[src/rtl/timer_bus_pkg.sv]
// Shared types and constants for the timer register-bus master.
// Build option TIMER_BUS_MASTER_RMW_EN enables the read-modify-write operation.
package timer_bus_pkg;

  localparam int ADDR_W = 6;
  localparam int DATA_W = 32;

  typedef enum logic [1:0] {
    OP_READ  = 2'd0,
    OP_WRITE = 2'd1,
    OP_RMW   = 2'd2,
    OP_RSVD  = 2'd3
  } op_e;

  typedef enum logic [1:0] {
    IDLE   = 2'd0,
    ACC_RD = 2'd1,
    ACC_WR = 2'd2,
    RSP    = 2'd3
  } state_e;

  // Timer register map (word aligned)
  localparam logic [ADDR_W-1:0] REG_CTRL     = 6'h00;
  localparam logic [ADDR_W-1:0] REG_STATUS   = 6'h04;
  localparam logic [ADDR_W-1:0] REG_LOAD     = 6'h08;
  localparam logic [ADDR_W-1:0] REG_COUNT    = 6'h0C;
  localparam logic [ADDR_W-1:0] REG_CMP0     = 6'h10;
  localparam logic [ADDR_W-1:0] REG_CMP1     = 6'h14;
  localparam logic [ADDR_W-1:0] REG_IRQ_EN   = 6'h18;
  localparam logic [ADDR_W-1:0] REG_IRQ_STAT = 6'h1C;

  typedef struct packed {
    op_e               op;
    logic [ADDR_W-1:0] addr;
    logic [DATA_W-1:0] wdata;
    logic [DATA_W-1:0] mask;
  } cmd_t;

  function automatic logic [DATA_W-1:0] rmw_merge(input logic [DATA_W-1:0] old_val,
                                                  input logic [DATA_W-1:0] new_val,
                                                  input logic [DATA_W-1:0] mask);
    return (old_val & ~mask) | (new_val & mask);
  endfunction

endpackage

[src/rtl/timer_bus_cmd_fifo.sv]
// Synchronous command FIFO; pointers carry an extra wrap bit to tell full from empty.
module timer_bus_cmd_fifo #(
  parameter int DEPTH = 4,
  parameter int WIDTH = 8
) (
  input  logic             clk,
  input  logic             rst_n,
  input  logic             push,
  input  logic [WIDTH-1:0] push_data,
  output logic             full,
  input  logic             pop,
  output logic [WIDTH-1:0] pop_data,
  output logic             empty
);

  localparam int AW = $clog2(DEPTH);
  localparam logic [AW:0] PTR_ONE = 1;

  logic [WIDTH-1:0] mem [DEPTH];
  logic [AW:0]      wr_ptr;
  logic [AW:0]      rd_ptr;
  logic             do_push;
  logic             do_pop;

  assign full    = (wr_ptr[AW] != rd_ptr[AW]) && (wr_ptr[AW-1:0] == rd_ptr[AW-1:0]);
  assign empty   = (wr_ptr == rd_ptr);
  // A full FIFO refuses the push even when the head is popped in the same cycle
  assign do_push = push && !full;
  assign do_pop  = pop && !empty;

  always_ff @(posedge clk or negedge rst_n) begin
    if (!rst_n) begin
      wr_ptr <= '0;
      rd_ptr <= '0;
    end else begin
      if (do_push) wr_ptr <= wr_ptr + PTR_ONE;
      if (do_pop)  rd_ptr <= rd_ptr + PTR_ONE;
    end
  end

  always_ff @(posedge clk) begin
    if (do_push) mem[wr_ptr[AW-1:0]] <= push_data;
  end

  assign pop_data = mem[rd_ptr[AW-1:0]];

endmodule

[src/rtl/timer_bus_master.sv]
// Queues timer register commands and runs them one at a time on a single-cycle cs bus.
// Build option TIMER_BUS_MASTER_RMW_EN enables op 2 (read-modify-write).
module timer_bus_master
  import timer_bus_pkg::*;
#(
  parameter int FIFO_DEPTH = 4
) (
  input  logic              clk,
  input  logic              rst_n,
  input  logic              cmd_valid,
  output logic              cmd_ready,
  input  logic [1:0]        cmd_op,
  input  logic [ADDR_W-1:0] cmd_addr,
  input  logic [DATA_W-1:0] cmd_wdata,
  input  logic [DATA_W-1:0] cmd_mask,
  output logic              rsp_valid,
  input  logic              rsp_ready,
  output logic [DATA_W-1:0] rsp_rdata,
  output logic              rsp_err,
  output logic              cs,
  output logic              we,
  output logic [ADDR_W-1:0] addr,
  output logic [DATA_W-1:0] wdata,
  input  logic [DATA_W-1:0] rdata,
  output logic              busy,
  output state_e            state_dbg
);

  // Handshakes: a command transfers on a clk edge with cmd_valid && cmd_ready, a response
  // on a clk edge with rsp_valid && rsp_ready; a valid side holds its payload until then.

  cmd_t                    push_cmd;
  cmd_t                    head;
  logic [$bits(cmd_t)-1:0] head_bits;
  logic                    fifo_full;
  logic                    fifo_empty;
  logic                    pop;
  logic                    head_bad;
  logic                    head_rd;
  state_e                  state;
  state_e                  state_nxt;
  logic                    rmw_q;
  logic                    we_q;
  logic [ADDR_W-1:0]       addr_q;
  logic [DATA_W-1:0]       wdata_q;
  logic [DATA_W-1:0]       rdata_q;
  logic                    err_q;

  always_comb begin
    push_cmd.op    = op_e'(cmd_op);
    push_cmd.addr  = cmd_addr;
    push_cmd.wdata = cmd_wdata;
`ifdef TIMER_BUS_MASTER_RMW_EN
    push_cmd.mask  = cmd_mask;
`else
    push_cmd.mask  = '0;
`endif
  end

`ifndef TIMER_BUS_MASTER_RMW_EN
  logic unused_mask;
  assign unused_mask = ^{cmd_mask, head.mask};
`endif

  timer_bus_cmd_fifo #(
    .DEPTH (FIFO_DEPTH),
    .WIDTH ($bits(cmd_t))
  ) u_cmd_fifo (
    .clk       (clk),
    .rst_n     (rst_n),
    .push      (cmd_valid),
    .push_data (push_cmd),
    .full      (fifo_full),
    .pop       (pop),
    .pop_data  (head_bits),
    .empty     (fifo_empty)
  );

  assign head      = cmd_t'(head_bits);
  assign cmd_ready = !fifo_full;

  // Classify the FIFO head: misaligned or unsupported ops never touch the bus
  always_comb begin
    head_rd  = 1'b0;
    head_bad = 1'b0;
    case (head.op)
      OP_READ:  head_rd = 1'b1;
      OP_WRITE: head_rd = 1'b0;
`ifdef TIMER_BUS_MASTER_RMW_EN
      OP_RMW:   head_rd = 1'b1;
`endif
      default:  head_bad = 1'b1;
    endcase
    if (head.addr[1:0] != 2'b00) head_bad = 1'b1;
  end

  always_ff @(posedge clk or negedge rst_n) begin
    if (!rst_n) state <= IDLE;
    else        state <= state_nxt;
  end

  always_comb begin
    state_nxt = state;
    case (state)
      IDLE: begin
        if (!fifo_empty) begin
          if (head_bad)     state_nxt = RSP;
          else if (head_rd) state_nxt = ACC_RD;
          else              state_nxt = ACC_WR;
        end
      end
      ACC_RD:  state_nxt = rmw_q ? ACC_WR : RSP;
      ACC_WR:  state_nxt = RSP;
      RSP:     if (rsp_ready) state_nxt = IDLE;
      default: state_nxt = IDLE;
    endcase
  end

  always_comb begin
    pop       = (state == IDLE) && !fifo_empty;
    cs        = (state == ACC_RD) || (state == ACC_WR);
    rsp_valid = (state == RSP);
    busy      = !fifo_empty || (state != IDLE);
    state_dbg = state;
  end

`ifdef TIMER_BUS_MASTER_RMW_EN
  logic [DATA_W-1:0] mask_q;

  always_ff @(posedge clk or negedge rst_n) begin
    if (!rst_n)                            mask_q <= '0;
    else if (state == IDLE && !fifo_empty) mask_q <= head.mask;
  end
`endif

  // Bus and response registers; an RMW reuses wdata_q to carry the new value into the write
  always_ff @(posedge clk or negedge rst_n) begin
    if (!rst_n) begin
      rmw_q   <= 1'b0;
      we_q    <= 1'b0;
      addr_q  <= '0;
      wdata_q <= '0;
      rdata_q <= '0;
      err_q   <= 1'b0;
    end else begin
      case (state)
        IDLE: begin
          if (!fifo_empty) begin
            rmw_q   <= (head.op == OP_RMW) && !head_bad;
            we_q    <= !head_bad && !head_rd;
            addr_q  <= head.addr;
            wdata_q <= head.wdata;
            rdata_q <= '0;
            err_q   <= head_bad;
          end
        end
        ACC_RD: begin
          rdata_q <= rdata;
`ifdef TIMER_BUS_MASTER_RMW_EN
          if (rmw_q) begin
            we_q    <= 1'b1;
            wdata_q <= rmw_merge(rdata, wdata_q, mask_q);
          end
`endif
        end
        ACC_WR:  we_q <= 1'b0;
        default: ;
      endcase
    end
  end

  assign we        = we_q;
  assign addr      = addr_q;
  assign wdata     = wdata_q;
  assign rsp_rdata = rdata_q;
  assign rsp_err   = err_q;

endmodule

[config.mk]
export PLATFORM = asap7
export DESIGN_NAME = timer_bus_master
export DESIGN_NICKNAME = d
export VERILOG_FILES = /design/src/rtl/timer_bus_pkg.sv /design/src/rtl/timer_bus_cmd_fifo.sv /design/src/rtl/timer_bus_master.sv
export SDC_FILE = /design/constraint.sdc
export NUM_CORES = 1
export LEC_CHECK = 0
export ABC_CLOCK_PERIOD_IN_PS = 405
export BUFFER_PORTS_ARGS = -buffer_cell BUFx2_ASAP7_75t_R
export CAP_MARGIN = 30
export CORE_ASPECT_RATIO = 1.4
export CORE_MARGIN = 1
export CORE_UTILIZATION = 50
export CORNER = WC
export CTS_CLUSTER_DIAMETER = 20
export CTS_CLUSTER_SIZE = 25
export DETAILED_ROUTE_END_ITERATION = 12
export HOLD_SLACK_MARGIN = 10.0
export PLACE_DENSITY = 0.79
export SETUP_SLACK_MARGIN = 5.0
export SYNTH_ARGS = -nofsm -noshare
export SYNTH_HDL_FRONTEND = slang
export SYNTH_SLANG_ARGS = --single-unit
[constraint.sdc]
# times in ps, capacitances in fF
create_clock -name clk -period 405 [get_ports clk]
set_input_delay 40.5 -clock clk [delete_from_list [all_inputs] [get_ports clk]]
set_output_delay 40.5 -clock clk [all_outputs]
set_load 10 [all_outputs]
-- Word-level counts from Yosys, hierarchy flattened
Memory sizes are Yosys's and may differ from the RTL's.
Cells that the tools add are included.
- add/subtract/negate cells: 2
- bitwise logic cells: 1
- equal/unequal tests: 10
- reductions and logical operators: 23
- muxes and demuxes: 15
- operator list (cell ; count):
    32-bit one-hot mux with 2 select lines ; 1
    32-bit 2-to-1 mux ; 1
    2-bit 2-to-1 mux ; 4
    2-bit one-hot mux with 4 select lines ; 1
    2-bit AND reduction ; 4
    2-bit nonzero test ; 4
    1-bit 2-to-1 mux ; 7
    3-bit by 1-bit adder with 3-bit output, second input constant ; 2
    2-bit == test, second input constant ; 3
    1-bit logical AND ; 6
    2-bit by 1-bit == test with 1-bit output, second input constant ; 2
    1-bit logical NOT ; 4
    2-bit logical NOT ; 2
    3-bit == test ; 1
    2-bit == test ; 1
    1-bit logical OR ; 2
    2-bit by 1-bit inequality test with 1-bit output, second input constant ; 1
    2-bit inequality test, second input constant ; 1
    1-bit one-hot mux with 2 select lines ; 1
    2-bit OR reduction ; 1
    1-bit inequality test ; 1
    1-bit inverter ; 1
- RAM bits: 160
- memories: 1
- bits in registers: 81
- input port bits: 108
- output and inout port bits: 78
- memory list (name ; words ; width ; read ports ; clocked after memory_dff ; wr ports ; RTL line ; source):
    u_cmd_fifo.mem ; 4 ; 40 ; 1 ; 0 ; 1 ; timer_bus_cmd_fifo.sv:19 ; logic [WIDTH-1:0] mem [DEPTH];

-- Logic depth before layout (Yosys ltp)
Gate-level depths: netlist of the first run.
An unclocked memory read counts as a cell.
- word-level depth: 9
- gate-level depth with buffers: 9
- mapped depth without buffers: 5

-- By module
Synthesis of the first run repeated with hierarchy kept, for this count alone.
- cells, all modules: 1949
- area, all modules: 248.618 um2
- by module, submodules not included (module ; sequential area each (um2) ; times used ; area each (um2) ; cells an instance):
    timer_bus_cmd_fifo ; 86.255 ; 1 ; 200.227 ; 1618
    timer_bus_master ; 28.052 ; 1 ; 48.391 ; 331

-- Least setup slack after synthesis of the first run
OpenSTA, ideal clock, no wires.
- kind: register to register
- from: reg u_cmd_fifo.wr_ptr[0]
- to: mem u_cmd_fifo.mem[0][0] (netlist bit)
- buffers on the path: 3
- cell stages (with the launch flop): 8
- data required time: 376.9 ps
- arrival time: 415.6 ps
- slack: -38.7 ps
- library setup time: 28.1 ps
- cell sequence: DFFASRHQNx1 -> XOR2x1 -> OA31x2 -> BUFx6f -> AND3x1 -> BUFx6f -> BUFx3 -> AO21x2
- longest elaborated chain between the ends: 6
- RTL lines (element ; RTL line ; source):
    start, declared ; timer_bus_cmd_fifo.sv:20 ; logic [AW:0] wr_ptr;
    start signal, assigned ; timer_bus_cmd_fifo.sv:36 ; if (do_push) wr_ptr <= wr_ptr + PTR_ONE;
    2-bit == test ; timer_bus_cmd_fifo.sv:25 ; assign full = (wr_ptr[AW] != rd_ptr[AW]) && (wr_ptr[AW-1:0] == rd_ptr[AW-1:0]);
    1-bit logical AND ; timer_bus_cmd_fifo.sv:25 ;
    1-bit logical NOT ; timer_bus_cmd_fifo.sv:28 ; assign do_push = push && !full;
    1-bit logical AND ; timer_bus_cmd_fifo.sv:28 ;
    1-bit 2-to-1 mux ; timer_bus_cmd_fifo.sv:42 ; if (do_push) mem[wr_ptr[AW-1:0]] <= push_data;
    1-bit 2-to-1 mux (implied by the code) ; timer_bus_cmd_fifo.sv:42 ;
    end, declared ; timer_bus_cmd_fifo.sv:19 ;
Parallel ways exist; a longest one is shown, timed or not.

-- Final worst setup path of the first run
- from: reg u_cmd_fifo.rd_ptr[1]
- to: mem u_cmd_fifo.mem[0][5] (netlist bit)
- longest elaborated chain between the ends: 6
- RTL lines (element ; RTL line ; source):
    start, declared ; timer_bus_cmd_fifo.sv:21 ; logic [AW:0] rd_ptr;
    start signal, assigned ; timer_bus_cmd_fifo.sv:37 ; if (do_pop) rd_ptr <= rd_ptr + PTR_ONE;
    2-bit == test ; timer_bus_cmd_fifo.sv:25 ;
    1-bit logical AND ; timer_bus_cmd_fifo.sv:25 ;
    1-bit logical NOT ; timer_bus_cmd_fifo.sv:28 ;
    1-bit logical AND ; timer_bus_cmd_fifo.sv:28 ;
    1-bit 2-to-1 mux ; timer_bus_cmd_fifo.sv:42 ;
    1-bit 2-to-1 mux (implied by the code) ; timer_bus_cmd_fifo.sv:42 ;
No other way between the ends.

==> metrics.yaml, run 1 <==
setup_ws_ps: -74.1
antenna_cells: 0
cts_sinks: 240
seq_area_um2: 77.0
rr_endpoint: "u_cmd_fifo.mem[0][5]"
max_slew_margin_pct: 30.2
worstPathRequired_ps: 532
pin_count: 186
reg2reg_slack_ps: -74
placed_area_um2: 171
rsz0062_at_grt: "yes"
tns_ps: -12151
rr_startpoint: "u_cmd_fifo.rd_ptr[1]"
p_per_area_nw_per_um2: 17000
cts_inserted_buffers: 13
ant_nets: 0
fillers: 1259
layout.cells.non_filler: 1805
p_leak_nw: 2630
via_per_inst: 6.99
cap_violations: 0
syn2layout_area_growth_pct: 37.1
via_count: 12600
grtUsageTotal_pct: 12.1
drcViolationCount: 0
peakVddDrop_uv: 6230
routabilityCongestion: 0.531
cts_buffer_depth: 3
root_buffer: "BUFx4"
dpl.hpwl_mm: 2.04
drt_iter0_markers: 266
synth_seq_cells: 240
setup_violations: 242
portBuffers: 153
wirelength_mm: 4.13
hold_viol_final: 0
first_pass_iters: 4
fmax_ghz: 2.09
rr_worst_depth: 8
dp_cells: 1468
clock_skew_ps: 12.5
initial_core_util_pct: 50.4
clk_pin_slew_ps: 42
synthCells: 1151
crit_path_end_kind: "flop"
fin_nets: 1752
arrival_ps: 606
cts_tree: "built"
syn_avg_cell_area_um2: 0.135
dieArea_um2: 387
rows: 77
tightest_slew_ps: 223
startpoint: "u_cmd_fifo.rd_ptr[1]"
crit_fanout: 8
clk_latency_ps: 134
fin_crit_sh_pct: 118
violations: "setup timing"
grt_remaining_overflow: 0
first_global_vias: 11700
synthDistinctLibCells: 27
drive_gt1_share_pct: 53.0
design_area_um2: 214
ys_seq_area_share_pct: 49.4
grt_pass1_wl_mm: 6.09
core_area_um2: 309
die_y_um: 22.9
htreeDepth: 1
wl_per_cell_um: 2.29
status: "complete, but fails checks"
grt_max_degree: 53
synth_area_um2: 156
slew_viol_final: 0
multi_input_area_um2: 66.4
worstSetupPathType: "flop to flop"
ys_warn_count: 1
worstHoldPathType: "primary input to asynchronous set/reset pin"
layout_min_cycle_time_ps: 479
die_x_um: 16.9
start_kind: "flop"
==> cell families (layout without fill, tap and decap cells) <==
| family | after synthesis | count (layout) | synth area share (%) |
|---|---|---|---|
| AO/OA/AOI/OAI | 399 | 399 | 26.1 |
| XOR/XNOR | 10 | 10 | 1.04 |
| buffers and inverters | 278 | 699 | 10.8 |
| flip-flops | 240 | 240 | 49.4 |
| other | 1 | 80 | 0.0281 |
| AND/OR/NAND/NOR | 223 | 223 | 12.6 |
==> how the worst max path moves through the flow <==
| stage | depth (start not counted) | endpoint |
|---|---|---|
| after CTS | 5 | busy |
| after global routing | 5 | busy |
| after global placement | 6 | we |
| after detailed placement | 6 | we |
| final | 8 | u_cmd_fifo.mem[0][5] |
| after floorplan | 8 | u_cmd_fifo.mem[0][0] |
==> layout make-up <==
cell class	count	share of cell area, %
Clock buffer	20	1.20
Clock inverter	2	0.184
Inverter	158	3.31
Multi-Input combinational cell	632	31.1
Sequential cell	240	36.1
Tap cell	154	2.10
Tie cell	80	1.64
Timing Repair Buffer	519	24.4
==> cells in the final DEF (no fill, tap or decap), types with 19 or more instances in the layout <==
| cell | n |
|---|---|
| AO21x1 | 125 |
| AO21x2 | 41 |
| AO32x1 | 32 |
| BUFx12f | 54 |
| BUFx2 | 399 |
| BUFx3 | 19 |
| BUFx6f | 47 |
| DFFASRHQNx1 | 80 |
| DFFHQNx1 | 160 |
| INVx1 | 154 |
| NAND2x1 | 81 |
| NOR2x1 | 21 |
| NOR2x2 | 65 |
| OA211x2 | 77 |
| OA21x2 | 121 |
| OR3x1 | 37 |
| TIEHIx1 | 80 |
==> metrics by stage <==
| stage | power, W | hold slack [ps] | utilization [%] | setup slack (ps) |
|---|---|---|---|---|
| 3_5_place_dp | 0.00289 | 73.9 | 55.4 | -24.8 |
| 2_1_floorplan | 0.00273 | 12.3 | - | -33.6 |
| 4_1_cts | 0.00347 | 13.4 | 67.3 | -68.5 |
| 3_3_place_gp | 0.00286 | 74.1 | 55.4 | -20.1 |
| 6_report | 0.00363 | 17.6 | 69.2 | -74.1 |
| 5_1_grt | 0.00372 | 10.2 | 69.2 | -90.4 |
==> report_power, final <==
part	total, W	internal, W	leakage (nW)	switching [W]
Clock	0.000261	0.0000923	48.5	0.000168
Sequential	0.00119	0.00103	702	0.000161
Combinational	0.00218	0.00109	1880	0.00109
==> cell usage after synthesis <==
library cell	number	share of area, %
AOI22x1	1	0.094
NOR2x1	86	4.8
XOR2x1	1	0.11
INVx1	158	4.4
AO32x1	32	2.4
OR4x1	1	0.066
AND2x2	3	0.17
OA31x2	1	0.14
DFFHQNx1	160	30
OA211x2	77	5.8
BUFx12f	4	0.67
AO21x2	40	2.6
BUFx2	103	4.8
TIEHIx1	1	0.028
AO21x1	126	7.1
NOR3x1	2	0.21
AND3x1	2	0.11
OR2x2	5	0.28
DFFASRHQNx1	80	19
NAND2x1	87	4.9
OR3x1	37	2.1
BUFx3	10	0.56
OA21x2	121	7.9
BUFx6f	3	0.28
XNOR2x2	4	0.41
OAI21x1	1	0.075
XOR2x2	5	0.51
==> flip-flops by register name (all words and copies together), names as in the netlist <==
signal	cells
addr	6
rsp_err	1
rsp_rdata	32
state_dbg	2
u_cmd_fifo.mem	160
u_cmd_fifo.rd_ptr	3
u_cmd_fifo.wr_ptr	3
wdata	32
we	1
==> repair_timing <==
action | CTS | global route
cloned | 39 | 6
hold buffers | 224 | 1
resized for setup | 227 | 111
setup buffers | 34 | 24
endpoints found under the setup margin | 205 | 245
hold endpoints to repair | 222 | 1
pin swaps | 19 | 14
==> critical path: stages (launching register included) <==
cell	delay, ps
DFFASRHQNx1	109
XOR2x2	70
BUFx3	30
OA31x2	55
AND3x4	74
BUFx6f	42
BUFx12f	32
NOR2x2	15
AO21x2	40
==> routing by layer <==
| metal | vias to the layer above | GRT usage [%] | routed length [µm] |
|---|---|---|---|
| M1 | 4669 | - | - |
| M2 | 6808 | 25.9 | 1260 |
| M3 | 1010 | 27.8 | 2240 |
| M4 | 133 | 1.89 | 499 |
| M5 | 0 | 2.52 | 126 |
| M6 | 0 | 0 | 0 |
| M7 | - | 0 | 0 |
Note: power is estimated with default switching activity, not from simulation.
==> inputs of run 2 (changes only) <==
--- a/constraint.sdc
+++ b/constraint.sdc
@@ -4,2 +4,2 @@
 set_output_delay 40.5 -clock clk [all_outputs]
-set_load 10 [all_outputs]
+set_load 0.5 [all_outputs]
==> run 2 against run 1 <==
The flow still finishes with violations (setup timing). Design area decreased by 0.24%. Setup slack improved by 6.1 ps. Sequential share of layout area increased by 0.087 points. Clock-buffer cell count decreased by 2. First-iteration DRC count increased by 25%. Clock power decreased by 3%. Final cell count increased by 0.11%. Highest routed layer unchanged. Total power decreased by 9.2%. Sequential power about the same. Utilization decreased by 0.17 points. Fmax increased by 1.3%. Die area unchanged.
==> metrics.yaml, run 2 (same netlist as run 1, synthesis figures left out) <==
via_count: 12600  # -0.048%
portBuffers: 153  # unchanged
cts_tree: "built"
start_kind: "flop"
syn2layout_area_growth_pct: 36.8
dpl.hpwl_mm: 2.05  # +0.54%
setup_ws_ps: -68.1  # +6.05 ps
layout_commonest_cell: "BUFx2"
reg2reg_slack_ps: -68  # +6 ps
fillers: 1290  # +2.5%
drcViolationCount: 0  # unchanged
largest_register_ffs: 160  # unchanged
wirelength_mm: 4.06  # -1.8%
min-delay-start: "cmd_wdata[12]"
wl_m3_mm: 2.24  # -0.22%
grt_remaining_overflow: 0  # unchanged
fmax_ghz: 2.11  # +1.3%
whs_path_depth: 5
root_buffer: "BUFx4"
rr_worst_depth: 9  # +1
die_y_um: 22.9  # unchanged
grt_max_degree: 65  # +23%
cts_buffer_depth: 3  # unchanged
slew_viol_final: 0  # unchanged
cts_sinks: 240  # unchanged
clk_latency_ps: 135  # about the same
antenna_cells: 0  # unchanged
arrival_ps: 583  # -24 ps
routabilityCongestion: 0.544  # +2.5%
pin_count: 186  # unchanged
htreeDepth: 1  # unchanged
first_global_vias: 11400  # -2.1%
first_pass_iters: 4  # unchanged
cap_violations: 0  # unchanged
cts_inserted_buffers: 13  # unchanged
min_to: "u_cmd_fifo.mem[2][12]"
crit_fanout: 6  # -2
clk_pin_slew_ps: 40  # -2 ps
wl_m2_mm: 1.26  # -0.32%
drt_iter0_markers: 332  # +25%
p_per_area_nw_per_um2: 15500  # -9.0%
m4_length_um: 467  # -6.4%
fin_crit_sh_pct: 117  # -1.5 points
clock_skew_ps: 16.0  # +3.43 ps
rsz0062_at_grt: "yes"
peakVddDrop_uv: 6110  # -1.8%
multi_input_area_um2: 67.0  # +0.94%
initial_core_util_pct: 50.4  # unchanged
status: "complete, but fails checks"
layout_min_cycle_time_ps: 473  # -6.05 ps
grtUsageTotal_pct: 11.8  # -0.31 points
wl_per_cell_um: 2.25  # -1.9%
crit_path_end_kind: "flop"
tightest_slew_ps: 256  # +32.5 ps
hold_viol_final: 0  # unchanged
grt_pass1_wl_mm: 5.92  # -2.8%
setup_violations: 243  # +0.41%
p_total_w: 0.00330  # -9.2%
dieArea_um2: 387  # unchanged
core_area_um2: 309  # unchanged
p_leak_nw: 2630  # -0.16%
worstHoldPathType: "primary input to flop"
max_slew_margin_pct: 20.1  # -10 points
fin_nets: 1756  # +0.23%
worstPathRequired_ps: 515  # -18 ps
rows: 77  # unchanged
via_per_inst: 6.98  # -0.16%
die_x_um: 16.9  # unchanged
violations: "setup timing"
seq_area_um2: 77.0  # unchanged
ant_nets: 0  # unchanged
rr_endpoint: "u_cmd_fifo.mem[1][38]"
drive_gt1_share_pct: 53.6  # +0.60 points
rr_startpoint: "u_cmd_fifo.wr_ptr[0]"
worstSetupPathType: "flop to flop"
final_cell_mix: "BUFx2, DFFHQNx1, INVx1, AO21x1, OA21x2"
tns_ps: -12670  # -519 ps
## run 2: cell types whose count changed in the layout (fill, tap and decap cells not counted), sizes merged
cell,before,now
BUF,539,541
CKINVDC,1,0
INV,159,160
## run 2: per-layer routing
metal	track usage [%]	share of wire (%)	up-vias
M1	-	-	4674
M2	25.0	31	6904
M3	27.2	55	935
M4	2.17	12	101
M5	2.29	2.3	0
M6	0	0	0
M7	0	0	-
## run 2: power breakdown
| group | internal (W) | total (W) | switching, W | leakage [nW] |
|---|---|---|---|---|
| Sequential | 0.00103 | 0.00119 | 0.000161 | 702 |
| Combinational | 0.00107 | 0.00185 | 0.000784 | 1880 |
| Clock | 0.0000885 | 0.000254 | 0.000165 | 46.6 |
| Total | 0.00219 | 0.00330 | 0.00111 | 2630 |
## run 2: critical path, cell delays in order, from the launching register on
cell and delay (ps):
DFFASRHQNx1 109, XOR2x1 59, BUFx3 40, OA31x2 57, BUFx6f 40, NAND2x2 20, BUFx6f 38, BUFx12f 32
NAND2x2 15, OA21x2 35
## run 2: cell type report
| type | count | share of cell area (%) |
|---|---|---|
| clock buffer | 18 | 1.14 |
| sequential | 240 | 36.1 |
| tie | 80 | 1.64 |
| clock inverter | 2 | 0.103 |
| tap | 154 | 2.11 |
| timing repair buffer | 523 | 24.1 |
| inverter | 158 | 3.29 |
| multi-input combinational | 632 | 31.5 |
## run 2: timing repair
action,CTS,global route
hold endpoints to repair,225,1
pin swaps,15,43
hold buffers,224,1
endpoints found under the setup margin,188,245
setup buffers,28,32
cloned,27,15
resized for setup,207,114
## run 2: per-stage QoR
step	hold slack [ps]	instances	util (%)	cell area [µm²]	setup WS, ps
2_1_floorplan	12.3	1230	-	161	-33.6
3_3_place_gp	75.5	1471	55.3	171	-28.1
3_5_place_dp	75.6	1471	55.3	171	-31.5
4_1_cts	13.4	1770	66.5	205	-57.1
5_1_grt	11.1	1807	69.0	213	-75.2
6_report	19.0	1807	69.0	213	-68.1
## run 2: worst max path at each step
stage	from	to	depth (start not counted)
global placement	u_cmd_fifo.rd_ptr[1]	u_cmd_fifo.mem[0][32]	6
CTS	u_cmd_fifo.rd_ptr[2]	cmd_ready	6
floorplan	u_cmd_fifo.wr_ptr[0]	u_cmd_fifo.mem[0][0]	8
detailed placement	u_cmd_fifo.wr_ptr[1]	u_cmd_fifo.mem[0][35]	6
global route	u_cmd_fifo.wr_ptr[1]	busy	5
finish	u_cmd_fifo.wr_ptr[0]	u_cmd_fifo.mem[1][38]	9
